===== src/rtl/uart_fetch_ctrl_pkg.sv =====
// rtl/uart_fetch_ctrl_pkg.sv - shared state encoding, field widths and defaults for the UART program loader
package uart_fetch_ctrl_pkg;

  localparam logic [7:0] START_BYTE_DEFAULT = 8'hA5;

  localparam int BYTE_W = 8;
  localparam int LEN_W  = 16;
  localparam int WORD_W = 16;
  localparam int ADDR_W = 16;

  typedef enum logic [2:0] {
    ST_IDLE,
    ST_LEN_HI,
    ST_LEN_LO,
    ST_DATA_HI,
    ST_DATA_LO,
    ST_CHK,
    ST_START,
    ST_RUN
  } state_t;

  // States in which the inter-byte timeout is armed.
  function automatic logic in_frame(input state_t s);
    return (s == ST_LEN_HI) || (s == ST_LEN_LO) || (s == ST_DATA_HI) ||
           (s == ST_DATA_LO) || (s == ST_CHK);
  endfunction

endpackage


===== src/rtl/uart_word_assembler.sv =====
// rtl/uart_word_assembler.sv - pairs high/low bytes into 16-bit words and keeps the running XOR checksum
module uart_word_assembler
  import uart_fetch_ctrl_pkg::*;
(
  input  logic              clk,
  input  logic              reset_n,
  input  logic              clear,
  input  logic              byte_en,
  input  logic              hi_en,
  input  logic [BYTE_W-1:0] data,
  output logic [WORD_W-1:0] word,
  output logic [BYTE_W-1:0] csum
);

  logic [BYTE_W-1:0] hi_q;
  logic [BYTE_W-1:0] csum_q;

  always_ff @(posedge clk or negedge reset_n) begin
    if (!reset_n) begin
      hi_q   <= '0;
      csum_q <= '0;
    end else if (clear) begin
      hi_q   <= '0;
      csum_q <= '0;
    end else begin
      if (byte_en) csum_q <= csum_q ^ data;
      if (hi_en)   hi_q   <= data;
    end
  end

  // The low byte is taken straight from the bus so the word is ready on the accepting cycle.
  assign word = {hi_q, data};
  assign csum = csum_q;

endmodule


===== src/rtl/uart_fetch_ctrl.sv =====
// rtl/uart_fetch_ctrl.sv - receives a framed program over UART, writes it to instruction memory and releases the CPU
module uart_fetch_ctrl
  import uart_fetch_ctrl_pkg::*;
#(
  parameter logic [7:0] START_BYTE  = START_BYTE_DEFAULT,
  parameter int         MEM_DEPTH   = 256,
  parameter int         TIMEOUT_CYC = 100000
) (
  input  logic        clk,
  input  logic        reset_n,
  input  logic [7:0]  rx_data,
  input  logic        rx_valid,
  output logic        imem_we,
  output logic [15:0] imem_addr,
  output logic [15:0] imem_wdata,
  output logic        pc_load_en,
  output logic [15:0] pc_load_val,
  output logic        cpu_stall,
  output logic        done,
  output logic        err
);

  localparam int                TMO_W    = $clog2(TIMEOUT_CYC + 1);
  localparam logic [TMO_W-1:0]  TMO_LAST = TMO_W'(TIMEOUT_CYC - 1);
  localparam logic [LEN_W:0]    LEN_MAX  = (LEN_W + 1)'(MEM_DEPTH);

  state_t state, state_next;

  logic [LEN_W-1:0]  len_q;
  logic [ADDR_W-1:0] word_cnt;
  logic [TMO_W-1:0]  tmo_cnt;
  logic [WORD_W-1:0] asm_word;
  logic [BYTE_W-1:0] asm_csum;

  logic asm_clear, asm_byte_en, asm_hi_en;
  logic len_load, wr_fire, set_err, clr_err;
  logic frame_active, timed_out, is_start;

  assign frame_active = in_frame(state);
  // A byte arriving on the expiry cycle wins over the timeout.
  assign timed_out    = frame_active && !rx_valid && (tmo_cnt == TMO_LAST);
  assign is_start     = rx_valid && (rx_data == START_BYTE);

  uart_word_assembler u_asm (
    .clk     (clk),
    .reset_n (reset_n),
    .clear   (asm_clear),
    .byte_en (asm_byte_en),
    .hi_en   (asm_hi_en),
    .data    (rx_data),
    .word    (asm_word),
    .csum    (asm_csum)
  );

  always_ff @(posedge clk or negedge reset_n) begin
    if (!reset_n) state <= ST_IDLE;
    else          state <= state_next;
  end

  always_comb begin
    state_next  = state;
    asm_clear   = 1'b0;
    asm_byte_en = 1'b0;
    asm_hi_en   = 1'b0;
    len_load    = 1'b0;
    wr_fire     = 1'b0;
    set_err     = 1'b0;
    clr_err     = 1'b0;
    if (timed_out) begin
      state_next = ST_IDLE;
      set_err    = 1'b1;
    end else begin
      case (state)
        ST_IDLE, ST_RUN: begin
          if (is_start) begin
            state_next = ST_LEN_HI;
            asm_clear  = 1'b1;
            clr_err    = 1'b1;
          end
        end
        ST_LEN_HI: begin
          if (rx_valid) begin
            state_next  = ST_LEN_LO;
            asm_byte_en = 1'b1;
            asm_hi_en   = 1'b1;
          end
        end
        ST_LEN_LO: begin
          if (rx_valid) begin
            asm_byte_en = 1'b1;
            if ({1'b0, asm_word} > LEN_MAX) begin
              state_next = ST_IDLE;
              set_err    = 1'b1;
            end else begin
              len_load   = 1'b1;
              state_next = (asm_word == '0) ? ST_CHK : ST_DATA_HI;
            end
          end
        end
        ST_DATA_HI: begin
          if (rx_valid) begin
            state_next  = ST_DATA_LO;
            asm_byte_en = 1'b1;
            asm_hi_en   = 1'b1;
          end
        end
        ST_DATA_LO: begin
          if (rx_valid) begin
            asm_byte_en = 1'b1;
            wr_fire     = 1'b1;
            state_next  = (word_cnt == len_q - 16'd1) ? ST_CHK : ST_DATA_HI;
          end
        end
        ST_CHK: begin
          if (rx_valid) begin
            if (rx_data == asm_csum) begin
              state_next = ST_START;
            end else begin
              state_next = ST_IDLE;
              set_err    = 1'b1;
            end
          end
        end
        ST_START: state_next = ST_RUN;
        default:  state_next = ST_IDLE;
      endcase
    end
  end

  always_ff @(posedge clk or negedge reset_n) begin
    if (!reset_n) begin
      len_q      <= '0;
      word_cnt   <= '0;
      tmo_cnt    <= '0;
      imem_we    <= 1'b0;
      imem_addr  <= '0;
      imem_wdata <= '0;
      err        <= 1'b0;
    end else begin
      imem_we <= wr_fire;
      if (wr_fire) begin
        imem_addr  <= word_cnt;
        imem_wdata <= asm_word;
        word_cnt   <= word_cnt + 16'd1;
      end
      if (asm_clear) word_cnt <= '0;
      if (len_load)  len_q    <= asm_word;
      if (!frame_active || rx_valid) tmo_cnt <= '0;
      else                           tmo_cnt <= tmo_cnt + TMO_W'(1);
      if (set_err)      err <= 1'b1;
      else if (clr_err) err <= 1'b0;
    end
  end

  assign pc_load_en  = (state == ST_START);
  assign pc_load_val = 16'h0000;
  assign cpu_stall   = (state != ST_RUN);
  assign done        = (state == ST_RUN);

endmodule

===== config.mk =====
export PLATFORM = ihp-sg13g2
export DESIGN_NAME = uart_fetch_ctrl
export DESIGN_NICKNAME = d
export VERILOG_FILES = /design/src/rtl/uart_fetch_ctrl_pkg.sv /design/src/rtl/uart_word_assembler.sv /design/src/rtl/uart_fetch_ctrl.sv
export SDC_FILE = /design/constraint.sdc
export NUM_CORES = 1
export LEC_CHECK = 0
export BUFFER_PORTS_ARGS = -buffer_cell sg13g2_buf_4
export CAP_MARGIN = 5
export CORE_MARGIN = 20
export CORE_UTILIZATION = 63
export DETAILED_ROUTE_END_ITERATION = 7
export GPL_TIMING_DRIVEN = 0
export PLACE_DENSITY = 0.88
export SLEW_MARGIN = 30
export SYNTH_ARGS = -nofsm -noshare
export SYNTH_HDL_FRONTEND = slang
export SYNTH_SLANG_ARGS = --single-unit

===== constraint.sdc =====
create_clock -name clk -period 4.43 [get_ports clk]
set_clock_uncertainty 0.2 [all_clocks]
set_input_delay 0.443 -clock clk [delete_from_list [all_inputs] [get_ports clk]]
set_output_delay 0.443 -clock clk [all_outputs]
set_load 0.01 [all_outputs]

# After elaboration in Yosys (flattened, before gate mapping)
# Cells that the tools add are included.
# Widths: inputs -> output; s select.
[totals]
wordCells = 94
ff_bits = 102
[classes]
n_lt_le_gt_ge = 1
eq_ne = 18
n_reduce_logical = 20
add_sub_neg = 3
mux = 41
bitwise_logic = 1
[op_table]
columns = ["operator", "count"]
rows = [
  ["$mux 3", 11],
  ["$mux 16", 2],
  ["$mux 8", 4],
  ["$mux 1", 21],
  ["$ne 3x3->1 const B", 7],
  ["$pmux 3 s7", 1],
  ["$add 17x1->17 const B", 1],
  ["$eq 17x17->1 const B", 1],
  ["$mux 17", 1],
  ["$add 16x1->16 const B", 1],
  ["$eq 16x16->1", 1],
  ["$gt 16x9->1 const B", 1],
  ["$logic_not 16->1", 1],
  ["$sub 16x1->16 const B", 1],
  ["$eq 3x3->1 const B", 4],
  ["$eq 8x8->1", 1],
  ["$eq 8x8->1 const B", 1],
  ["$reduce_bool 2->1", 4],
  ["$xor 8x8->8", 1],
  ["$eq 3x2->1 const B", 2],
  ["$reduce_and 6->1", 1],
  ["$logic_or 1x1->1", 5],
  ["$reduce_or 2->1", 2],
  ["$reduce_or 4->1", 1],
  ["other kinds (5)", 8],
]

# Longest topological paths before layout
# Gate-level depths: netlist of the first run.
[logic_depth]
depth_word = 10
mapped_depth = 9

# Hierarchy
# From an unflattened synthesis of the first run, not the netlist that was laid out.
[hier_totals]
hier_cells = 525
hier_area_um2 = 9628.8
[by_module_without_submodules]
columns = ["module", "area_per_inst_um2", "cells_each", "n_inst"]
rows = [
  ["uart_fetch_ctrl", 8077.5, 441, 1],
  ["uart_word_assembler", 1551.3, 84, 1],
]

# Worst setup path after synthesis of the first run
# Ideal clock, no wire load.
[synth_timing]
kind = "input-to-reg"
start = "in rx_valid"
end = "reg word_cnt[15]"
path_buffers = 1
setup_ns = 0.122
t_arrival_ns = 1.482
path_stages = 8
path_slack_ns = 2.626
cell_sequence = "buf_4 -> nand2b_1 -> nor4_2 -> nand4_1 -> nor4_2 -> nand4_1 -> xor2_1 -> nor2_1"
[synth_between]
elab_chain_cells = 5
[synth_lines]
columns = ["element", "line", "text"]
rows = [
  ["start, declared", "uart_fetch_ctrl.sv:12", "input logic rx_valid,"],
  ["$logic_and 1x1->1 / $logic_not 1->1 (equally long branches)", "uart_fetch_ctrl.sv:42, uart_fetch_ctrl.sv:41", ""],
  ["$mux 1 / $logic_and 1x1->1 (equally long branches)", "uart_fetch_ctrl.sv:75, uart_fetch_ctrl.sv:41", ""],
  ["$mux 1 / $logic_and 1x1->1 (equally long branches)", "uart_fetch_ctrl.sv:73, uart_fetch_ctrl.sv:41", ""],
  ["$mux 1", "uart_fetch_ctrl.sv:69", "if (timed_out) begin"],
  ["$mux 16 / $reduce_bool 2->1 (equally long branches)", "n/a", ""],
  ["end signal, assigned", "uart_fetch_ctrl.sv:144", "word_cnt <= word_cnt + 16'd1;"],
  ["end, declared", "uart_fetch_ctrl.sv:30", "logic [ADDR_W-1:0] word_cnt;"],
]
# Parallel ways exist; a longest one is shown, timed or not.
# A chain may end at the register's enable or synchronous reset.

# Worst setup path after layout of the first run
[layout_timing]
start = "reg len_q[4]"
end = "reg state[2]"
[layout_between]
elab_chain_cells = 6
[layout_lines]
columns = ["element", "line", "text"]
rows = [
  ["start, declared", "uart_fetch_ctrl.sv:29", "logic [LEN_W-1:0] len_q;"],
  ["start signal, assigned", "uart_fetch_ctrl.sv:147", "if (len_load) len_q <= asm_word;"],
  ["$sub 16x1->16", "uart_fetch_ctrl.sv:111", "state_next = (word_cnt == len_q - 16'd1) ? ST_CHK : ST_DATA_HI;"],
  ["$eq 16x16->1", "uart_fetch_ctrl.sv:111", ""],
  ["$mux 3", "uart_fetch_ctrl.sv:111", ""],
  ["$mux 3", "uart_fetch_ctrl.sv:108", "if (rx_valid) begin"],
  ["$pmux 3 s7", "uart_fetch_ctrl.sv:73", "case (state)"],
  ["$mux 3", "uart_fetch_ctrl.sv:69", ""],
  ["end signal, assigned", "uart_fetch_ctrl.sv:57", "else state <= state_next;"],
  ["end, declared", "uart_fetch_ctrl.sv:27", "state_t state, state_next;"],
]
# No other way between the ends. The select of a mux whose other input is x is not followed.

==> results of run 1 <==
cell usage after synthesis, drive strengths merged (11+ instances only):
library cell / number
nor4: 14
and2: 15
mux2: 49
xnor2: 24
o21ai: 17
nor2: 54
inv: 15
buf: 52
nand2: 32
xor2: 39
nor3: 12
dfrbpq: 102
nand3: 11
registers in the layout, indices dropped and copies added, names as in the netlist:
register,cells
imem_we,1
u_asm.hi_q,8
u_asm.csum,8
imem_addr,16
tmo_cnt,17
state,3
len_q,16
word_cnt,16
imem_wdata,16
err,1
path summary, 6_finish.rpt:
path	to	slack [ps]
max	state[2]$_DFFE_PN0P_	2500
min	len_q[15]$_DFFE_PN0P_	90
max reg2reg	state[2]$_DFFE_PN0P_	2500
min reg2reg	len_q[15]$_DFFE_PN0P_	90
max in group asynchronous	imem_wdata[13]$_DFFE_PN0P_	3170
min in group asynchronous	u_asm.hi_q[0]$_DFFE_PN0P_	230
stage by stage:
stage	utilization (%)	cells
global placement	70.5	553
floorplan	-	515
global route	75.1	609
finish	75.1	609
CTS	75.1	609
detailed placement	72.0	582
logic make-up (layout without fill, tap and decap cells):
kind of cell    Yosys count  in the layout  synth area share, %
flops                   102            102                 53.1
mux                      49             49                 9.46
buf+inv                  67            161                 5.94
compound gates           32             32                 3.33
simple gates            186            186                 18.4
other cells               1             16               0.0771
xor+xnor                 63             63                 9.71
power by group through the flow:
stage               Clock [W]  Sequential (W)  Combinational (W)
floorplan                   0         0.00168           0.000501
global placement            0         0.00168           0.000733
detailed placement          0         0.00169           0.000780
CTS                  0.000516         0.00168           0.000790
global route         0.000550         0.00169           0.000855
finish               0.000508         0.00168           0.000787
layout make-up:
type / count / area share (%)
sequential: 102 / 46.6
tie: 16 / 1.08
inverter: 15 / 0.761
clock buffer: 17 / 3.65
multi-input combinational: 330 / 35.9
buffer: 52 / 4.45
timing repair buffer: 67 / 7.10
clock inverter: 10 / 0.507
metal layers:
metal,routed length (µm),share of wire [%],global-route usage [%]
Metal5,0,0,0
Metal4,454,2.8,0.157
Metal3,6670,41,13.0
Metal2,9260,57,23.5
==> out/results.md, run 1 <==
* complete, but fails checks — result of the run
* fanout limit — failing checks
* 37 — Cell variety after synth
* 1 — buffer and inverter count on the worst path
* 102 — number of sinks handled by clock tree synthesis
* 1 — count of warnings emitted by yosys
* 373 ps — worst-margin pin slew
* dfrbpq_1 — most common library cell in the layout ignoring fill and taps
* 53.1% — area share of the largest cell type after synthesis
* 8 — depth of the worst register-to-register path
* 26.4 mm — wire length of the first global-routing pass
* 0 — Tapcell Cnt
* done — CTS tree
* flip-flop — critical path launch point type
* dfrbpq_1 — ys flop type
* dfrbpq_1 — library cell occupying the most area in the post-synthesis netlist
* 102 x dfrbpq_1, 65 x buf_1, 54 x nor2_1 — commonest cells after routing, fill and taps aside
* 3940 — number of global-route vias before repair
* false — unrepaired setup endpoints after global routing
* 4 — H-tree depth reported by CTS
* 89.8 ps — hold slack
* len_q[15]$_DFFE_PN0P_ — startpoint of the tightest hold check path
* 0.00227 W — total internal power
* 10700 µm² — final standard cell area without fillers
* 277 nW/µm² — cell area power density
* 500 — gate count after technology mapping
* 0 — number of max-cap violations
* 2 — deepest clock path buffer count
* len_q[4]$_DFFE_PN0P_ — launch point of the worst path
* 9410 µm² — mapped cell area
* 56.4% — part of the total power dissipated in sequential elements
* 17 — pin count of the biggest net entering global routing
* 26300 µm² — area enclosed by the die boundary
* 14.0% — area overhead of the layout relative to synthesis
* 0 — Hold-fix buffers, CTS
* dfrbpq_1 53%, mux2_1 9.3%, xor2_1 6.0%, nor2_1 4.2%, xnor2_1 3.7% — top cells by area, synth
* flip-flop — sort of element at the end of the critical path
* 3850 µm² — multi-input logic area
* 162 µm — Die X-Extent
* 612 — post-layout net count
* 5 — top fanout value on the critical path
* 0.000701 W — Net Sw Power
* 0 — Post-CTS Resized
* 40 ps — clock transition at the registers of the reported paths
* 3673 — Vias
* 163 — first-iteration detailed-routing DRC count
* 38 — number of port buffers
* 18.8 µm² — Avg Cell Area, Syn
* 10300 µm² — placed cell areas
* 65.9% — starting utilization of the core area
* 6.03 — ratio of routed vias to standard cells
* 162 µm — Die Ht
* 0 — leftover overflow at the end of global routing
* 16.4 mm — final wirelength
* 13.6% — layout cell share with drive strength beyond 1
* 0 — antenna diode count
* 0.00357 V — worst-case vdd ir drop
* 8 — critical path depth in cells
* 64 — I/O pin count
* flip-flop to flip-flop — Setup CP Type
* 43.5% — final clock period utilization by the worst path
* 4450 ps — critical path required time
* simple AND/OR/NAND/NOR gates — kind of cell adding the most delay to the critical path
* 31 — Core Rows
* or4_1 > buf_4 > nor4_2 > mux2_1 > a221oi_1 > or4_1 > nor4_2 > a21o_1 — crit-path cells
* 0 — number of DRC violations after detailed routing
* 1930 ps — minimum clock period
* 14300 µm² — total core area
* flip-flop to flip-flop — worst hold-check path type
* 4 — DR pass1 iterations
* 300 nW — leak pwr
* 0 — antenna violations before repair
* 2240 ps — placement-stage worst setup slack
* 26.9 µm — routed len/inst
* 519 MHz — fmax
* 23.6% — switching part of the total power
* or4_1 — cell with the largest stage delay on the worst path
* 0.545 — global placer's final weighted congestion
* 26.5% — relative contribution of combinational cells to total power
* 2500 ps — final worst setup slack
* 0 — final count of pins violating max slew
* 0 — Post CTS Setup Buffer Count
* 0 ps — Setup Total Neg Slack
* 0.00297 W — Pwr Total
* 85.1% — worst slew margin relative to its limit
* 12.4 mm — HPWL after detailed placement
* 17.1% — clock network fraction of total power
* 102 — register bit total from synthesis
* 580 — Filler Cell Count
* 5000 µm² — Sequential Area
* 0 — antenna violation net count after detailed routing
* 0 — final setup violation count
* 0 — Final Hold Fails
* 1950 ps — CP Data Arrival Time
* 1 — number of max-fanout violations in the final report
* 17 — total clock buffers created by CTS
* buf_4 — root buffer cell
* 53.1% — Seq/Total Area, Yosys
* 250 ps — maximum cell stage delay along the critical path
* 8.84% — GR Util All Layers
* 340 ps — Skew-Pair Late Insertion Delay
* len_q[4]$_DFFE_PN0P_ — startpoint of the lowest-slack register-to-register path
* 1 — Hold Path Cell Cnt
(Power assumes the default switching activity.)
==> inputs of run 2 (changes only) <==
Settings changed: ABC_AREA set to 1, CORE_UTILIZATION 63 to 52, PLACE_DENSITY 0.88 to 0.78.
Clock period 4.43 ns to 1.7 ns, I/O delays scaled along.
==> out/results.md, run 2 <==
* complete, but fails checks — result of the run
* fanout limit, setup timing — failing checks
* 23.6 µm — routed len/inst, -12%
* 8.39% — GR Util All Layers, -0.45 points
* 350 ps — Skew-Pair Late Insertion Delay, about the same
* dfrbpq_1 — ys flop type
* 5 — DR pass1 iterations, +1
* 2 — deepest clock path buffer count, unchanged
* 0.526 — global placer's final weighted congestion, -3.5%
* 0.00576 W — total internal power, +150%
* dfrbpq_1 — cell with the most instances after synthesis
* flip-flop — critical path launch point type
* 263 ps — worst-margin pin slew, -110 ps
* buf_4 — root buffer cell
* 102 x dfrbpq_1, 99 x nor2_1, 87 x inv_1 — most common library cells after synthesis
* 102 — number of sinks handled by clock tree synthesis, unchanged
* 493 MHz — fmax, -5.1%
* 0 — number of max-cap violations, unchanged
* 646 nW/µm² — cell area power density, +130%
* rx_data[4] — startpoint of the tightest hold check path
* -329 ps — final worst setup slack, -2830 ps
* buf_1 — most common library cell in the layout ignoring fill and taps
* 27 — Cell variety after synth, -27%
* 4 — H-tree depth reported by CTS, unchanged
* 29600 µm² — area enclosed by the die boundary, +13%
* 18.1% — clock network fraction of total power, +1.0 points
* err$_DFFE_PN0P_ — hold path endpoint
* 0 — antenna violation net count after detailed routing, unchanged
* 43 — number of port buffers, +13%
* 36.2 ps — hold slack, -53.6 ps
* 3 — buffer and inverter count on the worst path, +2
* 5 — Hold Path Cell Cnt, +4
* state[1]$_DFFE_PN0P_ — terminus of the critical flop-to-flop path
* 268 — first-iteration detailed-routing DRC count, +64%
* 0 — number of DRC violations after detailed routing, unchanged
* 22.9% — layout cell share with drive strength beyond 1, +9.3 points
* dfrbpq_1 55%, nor2_1 7.9%, nand2_1 6.7%, inv_1 5.2%, a21oi_1 3.5% — top cells by area, synth
* 12.8 mm — HPWL after detailed placement, +2.8%
* 0 — Final Hold Fails, unchanged
* 0 — leftover overflow at the end of global routing, unchanged
* 0 — Tapcell Cnt, unchanged
* dfrbpq_2 — cell with the largest stage delay on the worst path
* nor2_2 > nand3_1 > nor3_2 > nand3_1 > buf_2 > nor3_2 > buf_2 > nand4_1 > buf_1 > nand2_1 > nand2_1 > nor2_1 > nor2_1 > nand3_1 > nand2_1 > nand2_1 > nand2_1 > nand2_1 — crit-path cells
* 28.3 mm — wire length of the first global-routing pass, +7.5%
* dfrbpq_1 — library cell occupying the most area in the post-synthesis netlist
* 18 — depth of the worst register-to-register path, +10
* tmo_cnt — register with the most flip-flops
* 3 — top fanout value on the critical path, -2
* done — CTS tree
* 23.7% — relative contribution of combinational cells to total power, -2.8 points
* -2420 ps — Setup Total Neg Slack, -2420 ps
* -330 ps — worst reg-to-reg setup slack, -2830 ps
* 102 — register bit total from synthesis, unchanged
* 24.3% — switching part of the total power, +0.69 points
* 34 — Core Rows, +9.7%
* flip-flop — sort of element at the end of the critical path
* 19.3 mm — final wirelength, +18%
* 29.6% — area overhead of the layout relative to synthesis
* flip-flop to flip-flop — Setup CP Type
* 0 — antenna violations before repair, unchanged
* 172 µm — Die X-Extent, +6.1%
* 17000 µm² — total core area, +19%
* 40 ps — clock transition at the registers of the reported paths, about the same
* 0 — antenna diode count, unchanged
* 17 — number of flip-flops under the largest register name, unchanged
* 4483 — number of global-route vias before repair, +14%
* 812 µm — routed wl Metal4, +79%
* 0.00782 V — worst-case vdd ir drop, +120%
* len_q[0]$_DFFE_PN0P_ — startpoint of the lowest-slack register-to-register path
* 53.6% — starting utilization of the core area, -12 points
* 5.76 — ratio of routed vias to standard cells, -4.6%
* 9090 µm² — mapped cell area, -3.5%
* 17 — total clock buffers created by CTS, unchanged
* nand2_1 — crit-path most repeated cell
* 4697 — Vias, +28%
* 27 — final setup violation count, +27
* 7.90 mm — wire length on Metal3, +18%
* 15.1 µm² — Avg Cell Area, Syn, -20%
* 131 x buf_1, 95 x dfrbpq_1, 82 x inv_1 — commonest cells after routing, fill and taps aside
* 1 — number of max-fanout violations in the final report, unchanged
* 2030 ps — minimum clock period, +103 ps
* 55.0% — area share of the largest cell type after synthesis, +1.9 points
* input port to flip-flop — worst hold-check path type
* 1730 ps — critical path required time, -2720 ps
* 415 nW — leak pwr, +38%
* simple AND/OR/NAND/NOR gates — kind of cell adding the most delay to the critical path
* 1 — count of warnings emitted by yosys, unchanged
* 119% — final clock period utilization by the worst path, +76 points
* 64 — I/O pin count, unchanged
* -507 ps — placement-stage worst setup slack, -2750 ps
* 17 — pin count of the biggest net entering global routing, unchanged
* 58.2% — part of the total power dissipated in sequential elements, +1.8 points
* 0.00185 W — Net Sw Power, +160%
* 10.6 mm — Metal2 routed wirelength after detailed routing, +14%
* 200 ps — maximum cell stage delay along the critical path, -50 ps
* 600 — gate count after technology mapping, +20%
* 172 µm — Die Ht, +6.1%
* 2060 ps — CP Data Arrival Time, +110 ps
* 89.5% — worst slew margin relative to its limit, +4.4 points
* 0 — final count of pins violating max slew, unchanged
* 55.0% — Seq/Total Area, Yosys, +1.9 points
* true — unrepaired setup endpoints after global routing
* 814 — post-layout net count, +33%
## run 2: area by class of cell
cell class / instances / area, µm²
tie cells: 16 / 116
inverters: 89 / 526
repair buffers: 172 / 1790
clock buffers: 22 / 428
multi-input cells: 373 / 3600
clock inverters: 10 / 54.4
plain buffers: 32 / 252
flip-flops and latches: 102 / 5010
fillers: 743 / 5190
## run 2: worst reg2reg max path, stage by stage, from the launching register on
cell and delay (ps):
dfrbpq_2 200, nor2_2 70, nand3_1 150, nor3_2 130, nand3_1 90, buf_2 110
nor3_2 100, buf_2 130, nand4_1 120, buf_1 110, nand2_1 60, nand2_1 60
nor2_1 90, nor2_1 70, nand3_1 50, nand2_1 50, nand2_1 40, nand2_1 50
nand2_1 40
## run 2: how the worst max path moves through the flow
stage / cells after the start / startpoint / endpoint / slack (ps)
2_1_floorplan: 17 / len_q[1]$_DFFE_PN0P_ / state[1]$_DFFE_PN0P_ / -150
3_3_place_gp: 16 / state[1]$_DFFE_PN0P_ / word_cnt[15]$_DFFE_PN0P_ / -410
3_5_place_dp: 16 / state[0]$_DFFE_PN0P_ / word_cnt[15]$_DFFE_PN0P_ / -510
4_1_cts: 16 / state[0]$_DFFE_PN0P_ / word_cnt[15]$_DFFE_PN0P_ / -270
5_1_grt: 17 / len_q[0]$_DFFE_PN0P_ / state[1]$_DFFE_PN0P_ / -500
6_report: 18 / len_q[0]$_DFFE_PN0P_ / state[1]$_DFFE_PN0P_ / -330
## run 2: logic make-up after synthesis
group	synth area share [%]
buffers and inverters	8.21
and+or+nand+nor	25.5
AOI/OAI and AO/OA	6.89
muxes	0.998
other	0.0799
xor gates and xnor gates	3.35
DFF	55.0
## run 2: timing repair
action | in CTS | in global routing
setup endpoints to repair | 38 | 58
hold buffers | 13 | 1
cloned | 0 | 0
gates resized for setup | 18 | 79
endpoints found under the hold margin | 31 | 4
pin swaps | 26 | 47
setup buffers | 45 | 55
## run 2: layer usage
layer,share of wire [%],track usage (%)
Metal2,55,21.8
Metal3,41,12.8
Metal4,4.2,0
Metal5,0,0
## run 2: per-stage QoR
step | power (W) | area, µm² | utilization [%] | instances
2_1_floorplan | 0.00527 | 9250 | - | 615
3_3_place_gp | 0.00597 | 9870 | 58.2 | 658
3_5_place_dp | 0.00607 | 10100 | 59.5 | 688
4_1_cts | 0.00750 | 11100 | 65.7 | 776
5_1_grt | 0.00796 | 11800 | 69.4 | 816
6_report | 0.00761 | 11800 | 69.4 | 816
## run 2: power by group through the flow
stage | logic, W | registers (W) | clock network [W]
finish | 0.00180 | 0.00443 | 0.00137
CTS | 0.00171 | 0.00441 | 0.00139
detailed placement | 0.00164 | 0.00443 | 0
floorplan | 0.000833 | 0.00444 | 0
global route | 0.00200 | 0.00447 | 0.00148
global placement | 0.00156 | 0.00441 | 0
==> inputs of run 3 (changes only) <==
Settings changed: PLACE_DENSITY 0.78 to 0.84.
==> out/results.md, run 3 (same netlist as run 2, synthesis figures left out) <==
* complete, but fails checks — result of the run
* fanout limit, setup timing — failing checks
* 64 — I/O pin count, unchanged
* len_q[0]$_DFFE_PN0P_ — startpoint of the lowest-slack register-to-register path
* 34.2 mm — wire length of the first global-routing pass, +21%
* 3 — top fanout value on the critical path, unchanged
* 2.41 mm — routed wl Metal4, +200%
* 4966 — number of global-route vias before repair, +11%
* 8.66 mm — wire length on Metal3, +9.6%
* 73.0% — final core occ, +3.6 points
* 396 nW — leak pwr, -4.6%
* flip-flop — critical path launch point type
* 12.3 mm — Metal2 routed wirelength after detailed routing, +17%
* 36.2% — area overhead of the layout relative to synthesis
* 1 — number of max-fanout violations in the final report, unchanged
* 835 — post-layout net count, +2.6%
* 13.0 mm — HPWL after detailed placement, +1.9%
* tmo_cnt — register with the most flip-flops
* 12400 µm² — final standard cell area without fillers, +5.1%
* -593 ps — final worst setup slack, -264 ps
* 350 ps — Skew-Pair Late Insertion Delay, about the same
* 5160 — Vias, +9.9%
* 102 — number of sinks handled by clock tree synthesis, unchanged
* 89.3% — worst slew margin relative to its limit, -0.26 points
* 4 — DR pass1 iterations, -1
* 43 — number of port buffers, unchanged
* 40 ps — clock transition at the registers of the reported paths, about the same
* 0 — Tapcell Cnt, unchanged
* 646 nW/µm² — cell area power density, about the same
* 135% — final clock period utilization by the worst path, +16 points
* 26.6% — layout cell share with drive strength beyond 1, +3.7 points
* 269 ps — worst-margin pin slew, +6.57 ps
* 0 — leftover overflow at the end of global routing, unchanged
* 0.00857 V — worst-case vdd ir drop, +9.6%
* 17 — pin count of the biggest net entering global routing, unchanged
* 17000 µm² — total core area, unchanged
* input port to flip-flop — worst hold-check path type
* 17 — number of flip-flops under the largest register name, unchanged
* -590 ps — worst reg-to-reg setup slack, -260 ps
* 23.5 mm — final wirelength, +22%
* 0 — Final Hold Fails, unchanged
* 0 — final count of pins violating max slew, unchanged
* 0 — antenna diode count, unchanged
* 132 x buf_1, 94 x dfrbpq_1, 82 x nor2_1 — commonest cells after routing, fill and taps aside
* len_q[0]$_DFFE_PN0P_ — launch point of the worst path
* state[1]$_DFFE_PN0P_ — capturing instance or port of the critical path
* flip-flop to flip-flop — Setup CP Type
* buf_1 — most common library cell in the layout ignoring fill and taps
* 1730 ps — critical path required time, about the same
* 436 MHz — fmax, -11%
* 50 — final setup violation count, +85%
* state[1]$_DFFE_PN0P_ — terminus of the critical flop-to-flop path
* 0 — number of DRC violations after detailed routing, unchanged
* 10100 µm² — placed cell areas, about the same
* 6.16 — ratio of routed vias to standard cells, +7.1%
* 0 — antenna violations before repair, unchanged
* done — CTS tree
* 0 — antenna violation net count after detailed routing, unchanged
* 4 — H-tree depth reported by CTS, unchanged
* 2290 ps — minimum clock period, +264 ps
* 0 — number of max-cap violations, unchanged
* buf_4 — root buffer cell
* 34 — Core Rows, unchanged
* 28.1 µm — routed len/inst, +19%
* true — unrepaired setup endpoints after global routing
* 10.4% — GR Util All Layers, +2.0 points
* 20 — depth of the worst register-to-register path, +2
* 2 — deepest clock path buffer count, unchanged
* 2320 ps — CP Data Arrival Time, +260 ps
* 172 µm — Die Ht, unchanged
* 172 µm — Die X-Extent, unchanged
* 17 — total clock buffers created by CTS, unchanged
* 387 — first-iteration detailed-routing DRC count, +44%
* 53.6% — starting utilization of the core area, unchanged
* flip-flop — sort of element at the end of the critical path
* 29600 µm² — area enclosed by the die boundary, unchanged
* 0.545 — global placer's final weighted congestion, +3.6%
## run 3: cell types whose count changed in the layout (fill, tap and decap cells not counted), moves of 2 or more
cell / change
nor3_1: -14
nor3_2: +14
buf_8: +10
nor2_1: +6
nor2_2: -6
inv_2: +5
buf_16: +4
inv_1: -4
buf_4: +3
a21oi_1: -2
a21oi_2: +2
buf_2: +2
## run 3: where the power goes
part           total [W]  switching, W  internal (W)
Clock            0.00141      0.000647      0.000762
Sequential       0.00445      0.000303       0.00414
Combinational    0.00214       0.00111       0.00103
Total            0.00800       0.00206       0.00594
## run 3: metrics by stage
| step | hold slack [ps] | cells | setup WS [ps] | TNS [ps] | total power, W |
|---|---|---|---|---|---|
| 3_3_place_gp | 52.9 | 658 | -383 | -5140 | 0.00596 |
| 2_1_floorplan | 47.0 | 615 | -151 | -578 | 0.00527 |
| 6_report | 33.2 | 837 | -593 | -6450 | 0.00800 |
| 3_5_place_dp | 55.7 | 687 | -522 | -8320 | 0.00608 |
| 5_1_grt | 54.4 | 837 | -682 | -11420 | 0.00832 |
| 4_1_cts | 8.77 | 850 | -306 | -9290 | 0.00777 |
## run 3: worst min path at each step
stage / startpoint / endpoint / slack [ps] / cells after the start
after detailed placement: tmo_cnt[0]$_DFF_PN0_ / tmo_cnt[0]$_DFF_PN0_ / 60 / 1
after global placement: tmo_cnt[0]$_DFF_PN0_ / tmo_cnt[0]$_DFF_PN0_ / 50 / 1
after global routing: rx_data[7] / u_asm.csum[7]$_DFFE_PN0P_ / 50 / 5
final: rx_data[7] / u_asm.csum[7]$_DFFE_PN0P_ / 30 / 5
after floorplan: tmo_cnt[0]$_DFF_PN0_ / tmo_cnt[0]$_DFF_PN0_ / 50 / 1
after CTS: rx_data[3] / err$_DFFE_PN0P_ / 9 / 5
## run 3: cell type report
type	count	area [µm²]
flip-flops and latches	102	5010
fillers	677	4580
repair buffers	193	2230
clock inverters	10	54.4
plain buffers	32	318
inverters	89	530
multi-input cells	373	3700
clock buffers	22	428
tie cells	16	116
## run 3: layer usage
| layer | vias up | global-route usage [%] | share of wire [%] |
|---|---|---|---|
| Metal1 | 2410 | - | - |
| Metal2 | 2383 | 27.6 | 52 |
| Metal3 | 358 | 14.0 | 37 |
| Metal4 | 9 | 1.71 | 10 |
| Metal5 | - | 0 | 0.40 |
## run 3: worst max-delay path: stages (launching register included)
cell,delay (ps)
dfrbpq_2,210
nor2_2,90
nand3_1,150
buf_1,120
buf_1,100
nor2_1,80
nand2_1,90
o21ai_1,160
nand2_1,100
nand2_1,40
nand2_1,50
nor2_1,60
nand2_1,50
nor2_1,70
nand3_1,170
nor2b_2,90
nand3_1,130
nand2_1,80
nand2_2,60
nand2_2,30
nand2_1,40
## run 3: timing repair
item                                    in CTS  in global routing
endpoints found under the setup margin      39                 87
pin swaps                                   47                 35
gates resized for setup                     76                 79
hold buffers                                14                  0
endpoints found under the hold margin       30                  0
setup buffers                              137                 38
